`src/rtl/spi_pkg.sv`:
```
// Shared widths, constants and FSM state type for the SPI frame receiver.
package spi_pkg;

    localparam int unsigned ADDR_W = 7;
    localparam int unsigned DATA_W = 8;
    localparam int unsigned MAX_W  = (ADDR_W > DATA_W) ? ADDR_W : DATA_W;
    localparam int unsigned CNT_W  = $clog2(MAX_W + 1);

    localparam logic RW_READ = 1'b1;

    typedef enum logic [2:0] {
        IDLE,
        ADDR,
        RW,
        RD_LOAD,
        RD_SHIFT,
        WR_DATA,
        WR_COMMIT,
        WAIT_CS
    } spi_state_t;

endpackage

```
`src/rtl/spi_frame_receiver_if.sv`:
```
// Conditioned SPI pad inputs, memory port and MISO pad controls of the frame receiver.
interface spi_frame_receiver_if;
    import spi_pkg::*;

    logic              cs_n;
    logic              sclk_pos;
    logic              sclk_neg;
    logic              mosi;
    logic [DATA_W-1:0] rd_data;
    logic [ADDR_W-1:0] addr;
    logic [DATA_W-1:0] wr_data;
    logic              wr_en;
    logic              rd_req;
    logic              miso;
    logic              miso_oe;

    modport slave (
        input  cs_n, sclk_pos, sclk_neg, mosi, rd_data,
        output addr, wr_data, wr_en, rd_req, miso, miso_oe
    );

    modport master (
        output cs_n, sclk_pos, sclk_neg, mosi, rd_data,
        input  addr, wr_data, wr_en, rd_req, miso, miso_oe
    );

endinterface

```
`src/rtl/shift_reg_sipo_piso.sv`:
```
// Parallel-load shift register; shifts left with serial input or zero fill, MSB is the serial output.
module shift_reg_sipo_piso #(
    parameter int unsigned W = 8
) (
    input  logic         clk,
    input  logic         reset,
    input  logic         i_load,
    input  logic [W-1:0] i_load_data,
    input  logic         i_shift_in_en,
    input  logic         i_sin,
    input  logic         i_shift_out_en,
    output logic [W-1:0] o_q,
    output logic         o_sout
);

    logic [W-1:0] r_q;

    // Load wins over shift-in, shift-in wins over shift-out.
    always_ff @(posedge clk or posedge reset) begin
        if (reset) begin
            r_q <= '0;
        end else if (i_load) begin
            r_q <= i_load_data;
        end else if (i_shift_in_en) begin
            r_q <= {r_q[W-2:0], i_sin};
        end else if (i_shift_out_en) begin
            r_q <= {r_q[W-2:0], 1'b0};
        end
    end

    assign o_q    = r_q;
    assign o_sout = r_q[W-1];

endmodule

```
`src/rtl/spi_frame_receiver.sv`:
```
// Decodes address / R-W / data SPI frames into single-cycle memory write and read requests.
module spi_frame_receiver
    import spi_pkg::*;
(
    input  logic                 clk,
    input  logic                 reset,
    spi_frame_receiver_if.slave  bus
);

    spi_state_t        r_state;
    spi_state_t        w_state_next;
    logic [CNT_W-1:0]  r_cnt;
    logic [CNT_W-1:0]  w_cnt_next;

    logic [ADDR_W-1:0] r_addr;
    logic [DATA_W-1:0] r_wr_data;
    logic              r_wr_en;
    logic              r_rd_req;
    logic              r_miso;
    logic              r_miso_oe;

    logic              w_pos;
    logic              w_neg;
    logic              w_in_shift;
    logic              w_addr_load;
    logic              w_commit;
    logic              w_rd_fire;
    logic              w_out_load;
    logic              w_out_shift;
    logic              w_miso_oe_next;

    logic [DATA_W-1:0] w_in_q;
    logic              w_in_sout_unused;
    logic [DATA_W-1:0] w_out_q_unused;
    logic              w_out_sout;

    // A rising edge masks a coincident falling edge.
    assign w_pos = bus.sclk_pos;
    assign w_neg = bus.sclk_neg & ~bus.sclk_pos;

    always_ff @(posedge clk or posedge reset) begin
        if (reset) begin
            r_state <= IDLE;
            r_cnt   <= '0;
        end else begin
            r_state <= w_state_next;
            r_cnt   <= w_cnt_next;
        end
    end

    always_comb begin
        w_state_next   = r_state;
        w_cnt_next     = r_cnt;
        w_in_shift     = 1'b0;
        w_addr_load    = 1'b0;
        w_commit       = 1'b0;
        w_rd_fire      = 1'b0;
        w_out_load     = 1'b0;
        w_out_shift    = 1'b0;
        w_miso_oe_next = 1'b0;

        // Chip-select release aborts any frame; a commit already under way still issues.
        if (r_state != IDLE && bus.cs_n) begin
            w_state_next = IDLE;
            w_cnt_next   = '0;
            w_commit     = (r_state == WR_COMMIT);
        end else begin
            case (r_state)
                IDLE: begin
                    if (!bus.cs_n) begin
                        w_state_next = ADDR;
                        w_cnt_next   = '0;
                    end
                end
                ADDR: begin
                    if (w_pos) begin
                        w_in_shift = 1'b1;
                        w_cnt_next = r_cnt + CNT_W'(1);
                        if (r_cnt == CNT_W'(ADDR_W - 1)) begin
                            w_addr_load  = 1'b1;
                            w_state_next = RW;
                        end
                    end
                end
                RW: begin
                    if (w_pos) begin
                        if (bus.mosi == RW_READ) begin
                            w_rd_fire    = 1'b1;
                            w_state_next = RD_LOAD;
                        end else begin
                            w_state_next = WR_DATA;
                            w_cnt_next   = '0;
                        end
                    end
                end
                RD_LOAD: begin
                    w_out_load     = 1'b1;
                    w_miso_oe_next = 1'b1;
                    w_cnt_next     = '0;
                    w_state_next   = RD_SHIFT;
                end
                RD_SHIFT: begin
                    w_miso_oe_next = 1'b1;
                    if (w_pos) begin
                        if (r_cnt == CNT_W'(DATA_W)) begin
                            w_miso_oe_next = 1'b0;
                            w_state_next   = WAIT_CS;
                        end
                    end else if (w_neg && r_cnt != CNT_W'(DATA_W)) begin
                        w_out_shift = 1'b1;
                        w_cnt_next  = r_cnt + CNT_W'(1);
                    end
                end
                WR_DATA: begin
                    if (w_pos) begin
                        w_in_shift = 1'b1;
                        w_cnt_next = r_cnt + CNT_W'(1);
                        if (r_cnt == CNT_W'(DATA_W - 1)) begin
                            w_state_next = WR_COMMIT;
                        end
                    end
                end
                WR_COMMIT: begin
                    w_commit     = 1'b1;
                    w_state_next = WAIT_CS;
                end
                WAIT_CS: begin
                    w_state_next = WAIT_CS;
                end
                default: begin
                    w_state_next = IDLE;
                    w_cnt_next   = '0;
                end
            endcase
        end
    end

    // Registered memory-side and pad-side outputs.
    always_ff @(posedge clk or posedge reset) begin
        if (reset) begin
            r_addr    <= '0;
            r_wr_data <= '0;
            r_wr_en   <= 1'b0;
            r_rd_req  <= 1'b0;
            r_miso    <= 1'b0;
            r_miso_oe <= 1'b0;
        end else begin
            if (w_addr_load) begin
                r_addr <= {w_in_q[ADDR_W-2:0], bus.mosi};
            end
            if (w_commit) begin
                r_wr_data <= w_in_q;
            end
            if (w_out_shift) begin
                r_miso <= w_out_sout;
            end
            r_wr_en   <= w_commit;
            r_rd_req  <= w_rd_fire;
            r_miso_oe <= w_miso_oe_next;
        end
    end

    shift_reg_sipo_piso #(.W(DATA_W)) u_in_shift (
        .clk            (clk),
        .reset          (reset),
        .i_load         (1'b0),
        .i_load_data    ('0),
        .i_shift_in_en  (w_in_shift),
        .i_sin          (bus.mosi),
        .i_shift_out_en (1'b0),
        .o_q            (w_in_q),
        .o_sout         (w_in_sout_unused)
    );

    shift_reg_sipo_piso #(.W(DATA_W)) u_out_shift (
        .clk            (clk),
        .reset          (reset),
        .i_load         (w_out_load),
        .i_load_data    (bus.rd_data),
        .i_shift_in_en  (1'b0),
        .i_sin          (1'b0),
        .i_shift_out_en (w_out_shift),
        .o_q            (w_out_q_unused),
        .o_sout         (w_out_sout)
    );

    assign bus.addr    = r_addr;
    assign bus.wr_data = r_wr_data;
    assign bus.wr_en   = r_wr_en;
    assign bus.rd_req  = r_rd_req;
    assign bus.miso    = r_miso;
    assign bus.miso_oe = r_miso_oe;

endmodule

```
`src/flat_wrapper.sv`:
```
// flat-port wrapper written by rule: the top's interface ports become plain ports
module spi_frame_receiver_flat import spi_pkg::*;
  (clk, reset, bus_cs_n, bus_sclk_pos, bus_sclk_neg, bus_mosi, bus_rd_data, bus_addr, bus_wr_data, bus_wr_en, bus_rd_req, bus_miso, bus_miso_oe);
  spi_frame_receiver_if bus_i ();
  input  logic clk;
  input  logic reset;
  input wire logic [$bits(bus_i.cs_n)-1:0] bus_cs_n;
  input wire logic [$bits(bus_i.sclk_pos)-1:0] bus_sclk_pos;
  input wire logic [$bits(bus_i.sclk_neg)-1:0] bus_sclk_neg;
  input wire logic [$bits(bus_i.mosi)-1:0] bus_mosi;
  input wire logic [$bits(bus_i.rd_data)-1:0] bus_rd_data;
  output wire logic [$bits(bus_i.addr)-1:0] bus_addr;
  output wire logic [$bits(bus_i.wr_data)-1:0] bus_wr_data;
  output wire logic [$bits(bus_i.wr_en)-1:0] bus_wr_en;
  output wire logic [$bits(bus_i.rd_req)-1:0] bus_rd_req;
  output wire logic [$bits(bus_i.miso)-1:0] bus_miso;
  output wire logic [$bits(bus_i.miso_oe)-1:0] bus_miso_oe;
  assign bus_i.cs_n = bus_cs_n;
  assign bus_i.sclk_pos = bus_sclk_pos;
  assign bus_i.sclk_neg = bus_sclk_neg;
  assign bus_i.mosi = bus_mosi;
  assign bus_i.rd_data = bus_rd_data;
  assign bus_addr = bus_i.addr;
  assign bus_wr_data = bus_i.wr_data;
  assign bus_wr_en = bus_i.wr_en;
  assign bus_rd_req = bus_i.rd_req;
  assign bus_miso = bus_i.miso;
  assign bus_miso_oe = bus_i.miso_oe;
  spi_frame_receiver u_core (.clk(clk), .reset(reset), .bus(bus_i));
endmodule
```
`config.mk`:
```
export PLATFORM = asap7
export DESIGN_NAME = spi_frame_receiver_flat
export DESIGN_NICKNAME = d
export VERILOG_FILES = /design/src/rtl/spi_pkg.sv /design/src/rtl/spi_frame_receiver_if.sv /design/src/rtl/shift_reg_sipo_piso.sv /design/src/rtl/spi_frame_receiver.sv /design/src/flat_wrapper.sv
export SDC_FILE = /design/constraint.sdc
export NUM_CORES = 1
export LEC_CHECK = 0
export BUFFER_PORTS_ARGS = -buffer_cell BUFx2_ASAP7_75t_R
export CAP_MARGIN = 20
export CELL_PAD_IN_SITES_DETAIL_PLACEMENT = 1
export CELL_PAD_IN_SITES_GLOBAL_PLACEMENT = 2
export CORE_MARGIN = 2.5
export CORE_UTILIZATION = 43
export CORNER = TC
export CTS_BUF_LIST = BUFx8_ASAP7_75t_R
export CTS_CLUSTER_DIAMETER = 40
export DETAILED_ROUTE_END_ITERATION = 10
export PLACE_DENSITY = 0.86
export REMOVE_ABC_BUFFERS = 1
export SYNTH_ARGS = -nofsm -noshare
export SYNTH_HDL_FRONTEND = slang
export SYNTH_HIERARCHICAL = 1
export SYNTH_MINIMUM_KEEP_SIZE = 0
export SYNTH_SLANG_ARGS = --single-unit
```
`constraint.sdc`:
```
# times in ps, capacitances in fF
create_clock -name clk -period 690 [get_ports clk]
set_input_delay 103.5 -clock clk [delete_from_list [all_inputs] [get_ports clk]]
set_output_delay 103.5 -clock clk [all_outputs]
set_load 2 [all_outputs]
```
==> run_results.csv, run 1 <==
group,metric,value,unit
run_status,outcome,"complete, no violations",
drt,via_per_inst,6.06,
setup_path,crit_path_max_incr_delay,97,ps
sta,fin_crit_sh,54.2,%
global_route,grt_overflow_total,0,
setup_path,cp-start-kind,"register",
sta,hold_violations,0,
sta,final.min_clock_period,374,ps
cts,cts_setup_buffers,0,
placement,placed_area,40.1,µm²
power_and_ir_drop,ir_worst_vdd,1.53,mV
sta,fmax,2.67,GHz
cts,numCtsBuffers,5,
cts,holdBufCountCts,0,
drt,wl_m4,53,µm
drt,wl_m2,348,µm
cells_and_area,fin_util,53.0,%
die,num_io_pins,33,
placement,place_ws,323,ps
setup_path,worst-path-stages,7,
die,initial_core_util,45.3,%
sta,maxSlewHeadroom,28.2,%
logic_synthesis,postSynthCellCount,258,
sta,finalSetupTns,0,ps
drt,wl_per_cell,1.83,µm
drt,drc,0,
placement,place_congestion,0.516,
setup_path,slowest_stage,"DFFASRHQNx1",
logic_synthesis,syn_area,35.3,µm²
placement,dpl.hpwl,563,µm
cells_and_area,nNetsFinal,353,
sta,tightest_slew,230,ps
global_route,grt_pass1_vias,2332,
logic_synthesis,avgSynthCellArea,0.137,µm²
drt,route.m3.wl,325,µm
setup_path,critPathArrivalTime,417,ps
setup_path,crit_required,733,ps
die,num_rows,32,
cts,cts_sinks,42,
global_route,grt_start_max_net_pins,27,
cells_and_area,antenna_cells,0,
sta,maxSlewViolCount,0,
setup_path,reg2reg_to,"u_core/u_out_shift/o_q[5]",
cells_and_area,area_growth,17.1,%
sta,setup_viol,0,
logic_synthesis,yosysWarnings,35,
cts,cts_max_level,2,
cts,clk_pin_slew,17,ps
setup_path,critical_path_class,"reg -> reg",
die,die_h,14.1,µm
setup_path,worstSetupEndpointType,"register",
cells_and_area,final_cell_area,41.3,µm²
global_route,grt_pass1_wl,1190,µm
setup_path,worst_path_dominant_cell_family,"simple AND/OR/NAND/NOR gates",
setup_path,r2r_start,"u_core/r_state[0]",
setup_path,path_cells,"INVx1 -> OR4x1 -> OR3x1 -> INVx1 -> NOR2x2 -> OR3x1 -> OA211x2",
die,dieArea,198,µm²
setup_path,reg2regPathDepth,7,
drt,dr.pass1.iters,4,
drt,first_iter_violations,49,
setup_path,reg2reg_slack,316,ps
cts,clock-root-buffer,"BUFx8",
cts,clk_latency,48,ps
cts,ctsResizeCount,0,
cts,cts_tree,"done",
worst_hold_path,hp-class,"in -> async",
drt,finalWirelength,741,µm
cells_and_area,drive_above_1_share,34.7,%
power_and_ir_drop,power_density,7400,nW/µm²
drt,ant_nets,0,
setup_path,crit_start,"u_core/r_state[0]",
power_and_ir_drop,p_leak,27.2,nW
sta,fin_skew,2.65,ps
global_route,grt.total_usage,4.61,%
setup_path,critPathMaxFanout,11,
setup_path,path_buf_inv,2,
drt,vias,2447,
placement,place.port_buffers,32,
die,core-area,77.9,µm²
flow_run,cap_viol_max_count,0,
sta,grt_setup_unrepaired,"false",
die,die_w,14.1,µm
sta,timing.final.ws_setup,316,ps
cts,clock_path_buffers,2,
where the power goes:
part	internal, mW	total, mW	switching (mW)
clock	0.0306	0.0565	0.0259
combinational	0.0663	0.132	0.0654
sequential	0.0974	0.118	0.0202
worst max path at each step:
stage | to | slack, ps
after floorplan | u_core/u_out_shift/o_q[3] | 351
after global placement | u_core/u_out_shift/o_q[1] | 328
after detailed placement | u_core/u_out_shift/o_q[5] | 323
after CTS | u_core/u_out_shift/o_q[5] | 319
after global routing | u_core/u_out_shift/o_q[5] | 301
final | u_core/u_out_shift/o_q[5] | 316
final cells by class:
class / count / area (µm²)
Tap cell: 64 / 1.87
Clock buffer: 6 / 1.05
Timing Repair Buffer: 32 / 2.33
Sequential cell: 42 / 15.9
Fill cell: 589 / 36.6
Inverter: 55 / 2.89
Multi-Input combinational cell: 143 / 14.5
Clock inverter: 2 / 0.146
Tie cell: 60 / 2.62
worst register-to-register path: cells and delay by family, from the launching register on:
kind | cells | stage delay, ps
AND/OR/NAND/NOR | 4 | 152
AO/OA/AOI/OAI | 1 | 36
buffers and inverters | 2 | 84
flip-flops | 1 | 97
routing by layer:
metal	share of wire [%]	vias up	track usage (%)
M1	-	972	-
M2	47	1362	11.7
M3	44	94	8.32
M4	7.2	19	1.48
M5	1.9	0	0.940
M6	0	0	0
M7	0	-	0
placed cells by master (no fill, tap or decap), drive strengths merged:
| master | instances |
|---|---|
| AOI22 | 2 |
| TIELO | 18 |
| TIEHI | 42 |
| OR3 | 19 |
| NOR2 | 7 |
| OA211 | 15 |
| INV | 57 |
| AND3 | 8 |
| DFFASRHQN | 42 |
| NOR3 | 1 |
| OR4 | 23 |
| OA21 | 24 |
| AOI21 | 2 |
| AO21 | 3 |
| AO32 | 2 |
| AO22 | 1 |
| BUF | 38 |
| AND2 | 5 |
| OR2 | 11 |
| NAND2 | 8 |
| OAI21 | 2 |
| AND4 | 7 |
| AO221 | 3 |
metrics by stage:
| step | hold slack (ps) | cells | power (mW) |
|---|---|---|---|
| CTS | 71.6 | 404 | 0.308 |
| global placement | 71.3 | 396 | 0.250 |
| floorplan | 69.0 | 300 | 0.224 |
| global route | 73.3 | 404 | 0.319 |
| detailed placement | 71.5 | 396 | 0.251 |
| finish | 71.2 | 404 | 0.306 |
flip-flops by register name, indices dropped and copies added, names as in the netlist:
| register | flops |
|---|---|
| u_core/bus.rd_req | 1 |
| u_core/bus.addr | 7 |
| u_core/bus.wr_data | 8 |
| u_core/u_out_shift/o_q | 8 |
| u_core/bus.wr_en | 1 |
| u_core/r_cnt | 4 |
| u_core/u_in_shift/o_q | 8 |
| u_core/bus.miso_oe | 1 |
| u_core/bus.miso | 1 |
| u_core/r_state | 3 |
Power figures use the tool's default switching activity.
==> run 2: changes to the inputs <==
--- a/config.mk
+++ b/config.mk
@@ -10,12 +10,12 @@
 export CELL_PAD_IN_SITES_DETAIL_PLACEMENT = 1
 export CELL_PAD_IN_SITES_GLOBAL_PLACEMENT = 2
 export CORE_MARGIN = 2.5
-export CORE_UTILIZATION = 43
+export CORE_UTILIZATION = 40
 export CORNER = TC
 export CTS_BUF_LIST = BUFx8_ASAP7_75t_R
 export CTS_CLUSTER_DIAMETER = 40
 export DETAILED_ROUTE_END_ITERATION = 10
-export PLACE_DENSITY = 0.86
+export PLACE_DENSITY = 0.81
 export REMOVE_ABC_BUFFERS = 1
 export SYNTH_ARGS = -nofsm -noshare
 export SYNTH_HDL_FRONTEND = slang
==> constraint.sdc (replaced) <==
# times in ps, capacitances in fF
create_clock -name clk -period 365 [get_ports clk]
set_input_delay 54.75 -clock clk [delete_from_list [all_inputs] [get_ports clk]]
set_output_delay 54.75 -clock clk [all_outputs]
set_load 2 [all_outputs]
==> run 2 against run 1 <==
Against the previous run: critical path depth decreased by 2; sequential share of layout area decreased by 0.43 points; setup slack worse by 240 ps; clock skew increased by 0.051 ps; non-clock buffer count rose by 4; utilization is 4.3 points lower; flip-flop and latch count unchanged; die area rose by 4.8%; combinational power grew 100%; cell area increased by 1.1%; critical endpoint is now u_core/u_out_shift/o_q[6].
==> run_results.csv, run 2 (same netlist as run 1, synthesis figures left out) <==
group,metric,value,unit
run_status,outcome,"complete, no violations",
sta,grt_setup_unrepaired,"false",
setup_path,path_cells,"BUFx3 -> NOR2x1 -> AND3x1 -> INVx1 -> OA211x2",
drt,wl_per_cell,1.81,µm
global_route,grt_pass1_vias,2357,
setup_path,critPathCapture,"u_core/u_out_shift/o_q[6]",
cells_and_area,final_cells,412,
placement,place_congestion,0.519,
sta,finalSetupTns,0,ps
sta,fmax,3.41,GHz
die,core-area,85.8,µm²
sta,maxSlewViolCount,0,
sta,maxSlewHeadroom,27.7,%
setup_path,slowest_stage,"AND3x1",
setup_path,crit_required,407,ps
cells_and_area,fillers,607,
setup_path,r2r_start,"u_core/r_state[1]",
global_route,grt.total_usage,4.34,%
global_route,grt_overflow_total,0,
flow_run,cap_viol_max_count,0,
setup_path,critPathArrivalTime,336,ps
die,die_h,14.4,µm
cells_and_area,nNetsFinal,357,
setup_path,path_buf_inv,2,
setup_path,worst-path-stages,5,
die,die_w,14.4,µm
sta,fin_skew,2.70,ps
cells_and_area,antenna_cells,0,
setup_path,crit_start,"u_core/r_state[1]",
setup_path,reg2regPathDepth,5,
setup_path,reg2reg_slack,72,ps
cts,cts_setup_buffers,0,
setup_path,cp-start-kind,"register",
die,num_io_pins,33,
cts,clk_pin_slew,17,ps
drt,finalWirelength,744,µm
setup_path,crit_path_max_incr_delay,71,ps
cts,holdBufCountCts,0,
cts,ctsResizeCount,0,
power_and_ir_drop,power_density,14000,nW/µm²
drt,dr.pass1.iters,3,
sta,fin_crit_sh,80.4,%
cts,clk_latency,48,ps
drt,via_per_inst,6.16,
global_route,grt_pass1_wl,1200,µm
die,num_rows,34,
cts,cts_sinks,42,
cells_and_area,area_growth,18.4,%
sta,tightest_slew,231,ps
cts,numCtsBuffers,5,
placement,dpl.hpwl,560,µm
setup_path,worst_path_dominant_cell_family,"simple AND/OR/NAND/NOR gates",
drt,drc,0,
cts,cts_tree,"done",
drt,ant_nets,0,
sta,hold_violations,0,
worst_hold_path,hp-class,"in -> async",
setup_path,critPathMaxFanout,17,
die,initial_core_util,41.1,%
cts,clock-root-buffer,"BUFx8",
placement,place.port_buffers,32,
sta,final.min_clock_period,293,ps
drt,first_iter_violations,41,
setup_path,critical_path_class,"reg -> reg",
cts,clock_path_buffers,2,
cts,cts_max_level,2,
die,dieArea,207,µm²
cells_and_area,layout_common_cells,"DFFASRHQNx1, TIEHIx1, INVx1",
global_route,grt_start_max_net_pins,27,
setup_path,worstSetupEndpointType,"register",
drt,vias,2536,
cells_and_area,drive_above_1_share,35.5,%
sta,setup_viol,0,
setup_path,reg2reg_to,"u_core/u_out_shift/o_q[6]",
power_and_ir_drop,p_leak,27.7,nW
power_and_ir_drop,ir_worst_vdd,2.76,mV
placement,dp_cells,404,
==> run 2: changes by cell type in the layout (fill, tap and decap cells not counted), sizes merged <==
cell  delta
BUF      +4
==> run 2: through the flow <==
step	utilization, %	setup WS, ps	instance area [µm²]	hold slack, ps	power, mW
2_1_floorplan	-	25.6	35.9	50.3	0.424
3_3_place_gp	47.3	79.5	40.6	71.0	0.480
4_1_cts	48.7	73.8	41.8	23.0	0.587
6_report	48.7	71.5	41.8	23.3	0.584
3_5_place_dp	47.3	76.3	40.6	71.0	0.481
5_1_grt	48.7	59.4	41.8	23.8	0.607
==> run 2: area by class of cell <==
class                   instances  area (µm²)  area share (%)
repair buffers                 36        2.68            6.42
clock buffers                   6        1.05            2.51
flip-flops and latches         42        15.9            38.1
tie cells                      60        2.62            6.28
well taps                      68        1.98            4.75
multi-input cells             143        14.5            34.7
inverters                      55        2.89            6.91
clock inverters                 2       0.146           0.349
==> run 2: worst min path at each step <==
stage,from,endpoint,slack (ps),cells past startpoint
detailed placement,u_core/bus.addr[6],u_core/bus.addr[6],71,2
floorplan,reset,u_core/u_in_shift/o_q[0],50,1
finish,reset,u_core/u_out_shift/o_q[4],23,2
global route,reset,u_core/u_out_shift/o_q[4],24,2
global placement,u_core/bus.addr[0],u_core/bus.addr[0],71,2
CTS,reset,u_core/u_out_shift/o_q[5],23,2
==> run 2: metal layers <==
metal	wire length (µm)	track usage [%]	vias up
M7	0	0	-
M6	0	0	0
M5	23	1.19	0
M4	39	1.48	23
M3	361	8.58	91
M2	319	9.80	1442
M1	-	-	980
==> run 2: power breakdown <==
part           switching, mW  internal (mW)  total (mW)
Sequential            0.0266          0.184       0.211
Clock                 0.0482         0.0579       0.106
Combinational          0.136          0.131       0.268
Total                  0.211          0.373       0.584
==> run 3: changes to the inputs <==
--- a/config.mk
+++ b/config.mk
@@ -10,12 +10,12 @@
 export CELL_PAD_IN_SITES_DETAIL_PLACEMENT = 1
 export CELL_PAD_IN_SITES_GLOBAL_PLACEMENT = 2
 export CORE_MARGIN = 2.5
-export CORE_UTILIZATION = 40
+export CORE_UTILIZATION = 36
 export CORNER = TC
 export CTS_BUF_LIST = BUFx8_ASAP7_75t_R
 export CTS_CLUSTER_DIAMETER = 40
 export DETAILED_ROUTE_END_ITERATION = 10
-export PLACE_DENSITY = 0.81
+export PLACE_DENSITY = 0.77
 export REMOVE_ABC_BUFFERS = 1
 export SYNTH_ARGS = -nofsm -noshare
 export SYNTH_HDL_FRONTEND = slang
==> constraint.sdc (replaced) <==
# times in ps, capacitances in fF
create_clock -name clk -period 240 [get_ports clk]
set_input_delay 36 -clock clk [delete_from_list [all_inputs] [get_ports clk]]
set_output_delay 36 -clock clk [all_outputs]
set_load 2 [all_outputs]
==> run 3 against run 2 <==
Against the previous run: the run now ends with setup timing unresolved; via count rose by 8.1%; die area rose by 7.2%; cell area rose by 10%; critical endpoint is now u_core/bus.addr[2]; critical path depth did not move.
==> run_results.csv, run 3 (same netlist as run 1, synthesis figures left out) <==
group,metric,value,unit
cells_and_area,layout_common_cells,"DFFASRHQNx1, TIEHIx1, INVx1",
cells_and_area,antenna_cells,0,
cts,cts_sinks,42,
setup_path,cp-start-kind,"register",
placement,place_ws,-24.8,ps
cells_and_area,fillers,684,
worst_hold_path,hp-class,"in -> async",
sta,fin_skew,2.42,ps
drt,wl_m4,59,µm
power_and_ir_drop,pwr-share-clk,16.4,%
setup_path,r2r_start,"u_core/r_state[0]",
sta,tightest_slew,75.3,ps
power_and_ir_drop,intPower,0.627,mW
run_status,outcome,"finished with violations",
flow_run,cap_viol_max_count,0,
setup_path,reg2reg_to,"u_core/bus.addr[2]",
die,die_w,14.9,µm
die,num_rows,35,
global_route,grt_pass1_wl,1300,µm
cells_and_area,drive_above_1_share,43.3,%
drt,route.m3.wl,376,µm
setup_path,critPathArrivalTime,294,ps
cts,clock_path_buffers,2,
die,num_io_pins,33,
cts,clk_latency,49,ps
setup_path,reg2regPathDepth,5,
setup_path,slowest_stage,"DFFASRHQNx1",
cells_and_area,nNetsFinal,396,
sta,final.min_clock_period,262,ps
global_route,grt.total_usage,4.46,%
cts,clock-root-buffer,"BUFx8",
cts,cts_max_level,2,
setup_path,crit_path_max_incr_delay,62,ps
sta,fin_crit_sh,109,%
sta,grt_setup_unrepaired,"true",
run_status,violations,"setup timing",
cts,cts_tree,"done",
global_route,grt_overflow_total,0,
drt,finalWirelength,825,µm
sta,maxSlewViolCount,0,
die,initial_core_util,38.0,%
drt,dr.pass1.iters,3,
sta,fmax,3.82,GHz
cts,holdBufCountCts,0,
sta,hold_violations,0,
cells_and_area,regArea,15.9,µm²
power_and_ir_drop,power,0.979,mW
drt,ant_nets,0,
setup_path,path_buf_inv,1,
placement,place_congestion,0.509,
cts,numCtsBuffers,5,
power_and_ir_drop,power_density,21200,nW/µm²
die,dieArea,222,µm²
drt,wl_per_cell,1.82,µm
setup_path,crit_required,272,ps
setup_path,critPathMaxFanout,10,
drt,via_per_inst,6.05,
die,die_h,14.9,µm
global_route,grt_pass1_vias,2473,
placement,dpl.hpwl,608,µm
setup_path,worst_path_dominant_cell_family,"simple AND/OR/NAND/NOR gates",
power_and_ir_drop,power.switching,0.352,mW
cells_and_area,multi_input_area,14.7,µm²
global_route,grt_start_max_net_pins,19,
power_and_ir_drop,sequentialPowerShare,32.1,%
drt,drc,0,
placement,place.port_buffers,32,
power_and_ir_drop,p_comb_share,51.5,%
setup_path,critical_path_class,"reg -> reg",
setup_path,worstSetupEndpointType,"register",
setup_path,reg2reg_slack,-22,ps
drt,first_iter_violations,51,
cells_and_area,area_growth,30.6,%
power_and_ir_drop,p_leak,34.6,nW
cts,clk_pin_slew,18,ps
power_and_ir_drop,switching_share,36.0,%
drt,vias,2741,
setup_path,path_cells,"BUFx3 -> OR4x1 -> OR3x2 -> NAND2x1 -> OA21x2",
sta,maxSlewHeadroom,76.5,%
drt,wl_m2,366,µm
sta,setup_viol,32,
die,core-area,92.9,µm²
power_and_ir_drop,ir_worst_vdd,5.33,mV
sta,timing.final.ws_setup,-22.1,ps
==> run 3: changes by cell type in the layout (fill, tap and decap cells not counted), sizes merged <==
cell,delta
BUF,+37
CKINVDC,+1
OR3,+1
==> run 3: worst max-delay path by stage <==
stage | startpoint | end | slack (ps) | cells after the start
global placement | u_core/r_state[1] | u_core/u_out_shift/o_q[0] | -21 | 8
CTS | u_core/r_state[0] | u_core/bus.addr[0] | -21 | 5
floorplan | u_core/r_state[0] | u_core/u_out_shift/o_q[3] | -99 | 7
global route | u_core/r_state[1] | u_core/bus.addr[0] | -30 | 6
detailed placement | u_core/r_state[1] | u_core/u_out_shift/o_q[0] | -25 | 8
finish | u_core/r_state[0] | u_core/bus.addr[2] | -22 | 5
==> run 3: repair_timing <==
item	in CTS	in global routing
gates cloned	2	1
setup endpoints to repair	31	31
pin swaps	14	24
setup buffers	8	3
gates resized for setup	6	7
==> run 3: metrics by stage <==
step	setup TNS (ps)	area [µm²]	utilization (%)	hold slack [ps]	cells
6_report	-462	46.1	49.6	1.38	453
3_5_place_dp	-534	43.0	46.2	57.0	431
5_1_grt	-747	46.1	49.6	2.27	453
4_1_cts	-481	45.4	48.9	1.71	449
2_1_floorplan	-1767	35.9	-	31.6	300
3_3_place_gp	-487	43.0	46.2	57.7	431
==> run 3: power by group through the flow <==
stage / Clock [mW] / Combinational (mW) / Sequential [mW]
5_1_grt: 0.170 / 0.532 / 0.317
3_3_place_gp: 0 / 0.449 / 0.319
4_1_cts: 0.162 / 0.485 / 0.315
3_5_place_dp: 0 / 0.452 / 0.320
6_report: 0.161 / 0.504 / 0.315
2_1_floorplan: 0 / 0.309 / 0.336
==> run 3: cell type report <==
type,count,share of cell area (%)
Clock inverter,3,1.08
Timing Repair Buffer,74,14.0
Inverter,55,6.36
Multi-Input combinational cell,144,32.0
Sequential cell,42,34.5
Clock buffer,5,1.90
Tap cell,70,4.43
Tie cell,60,5.69
==> run 3: routing by layer <==
metal	vias to the layer above	GRT usage [%]	share of wire [%]
M7	-	0	0
M1	1059	-	-
M4	19	1.28	7.2
M2	1534	10.9	44
M3	129	8.20	46
M5	0	1.30	2.8
M6	0	0	0
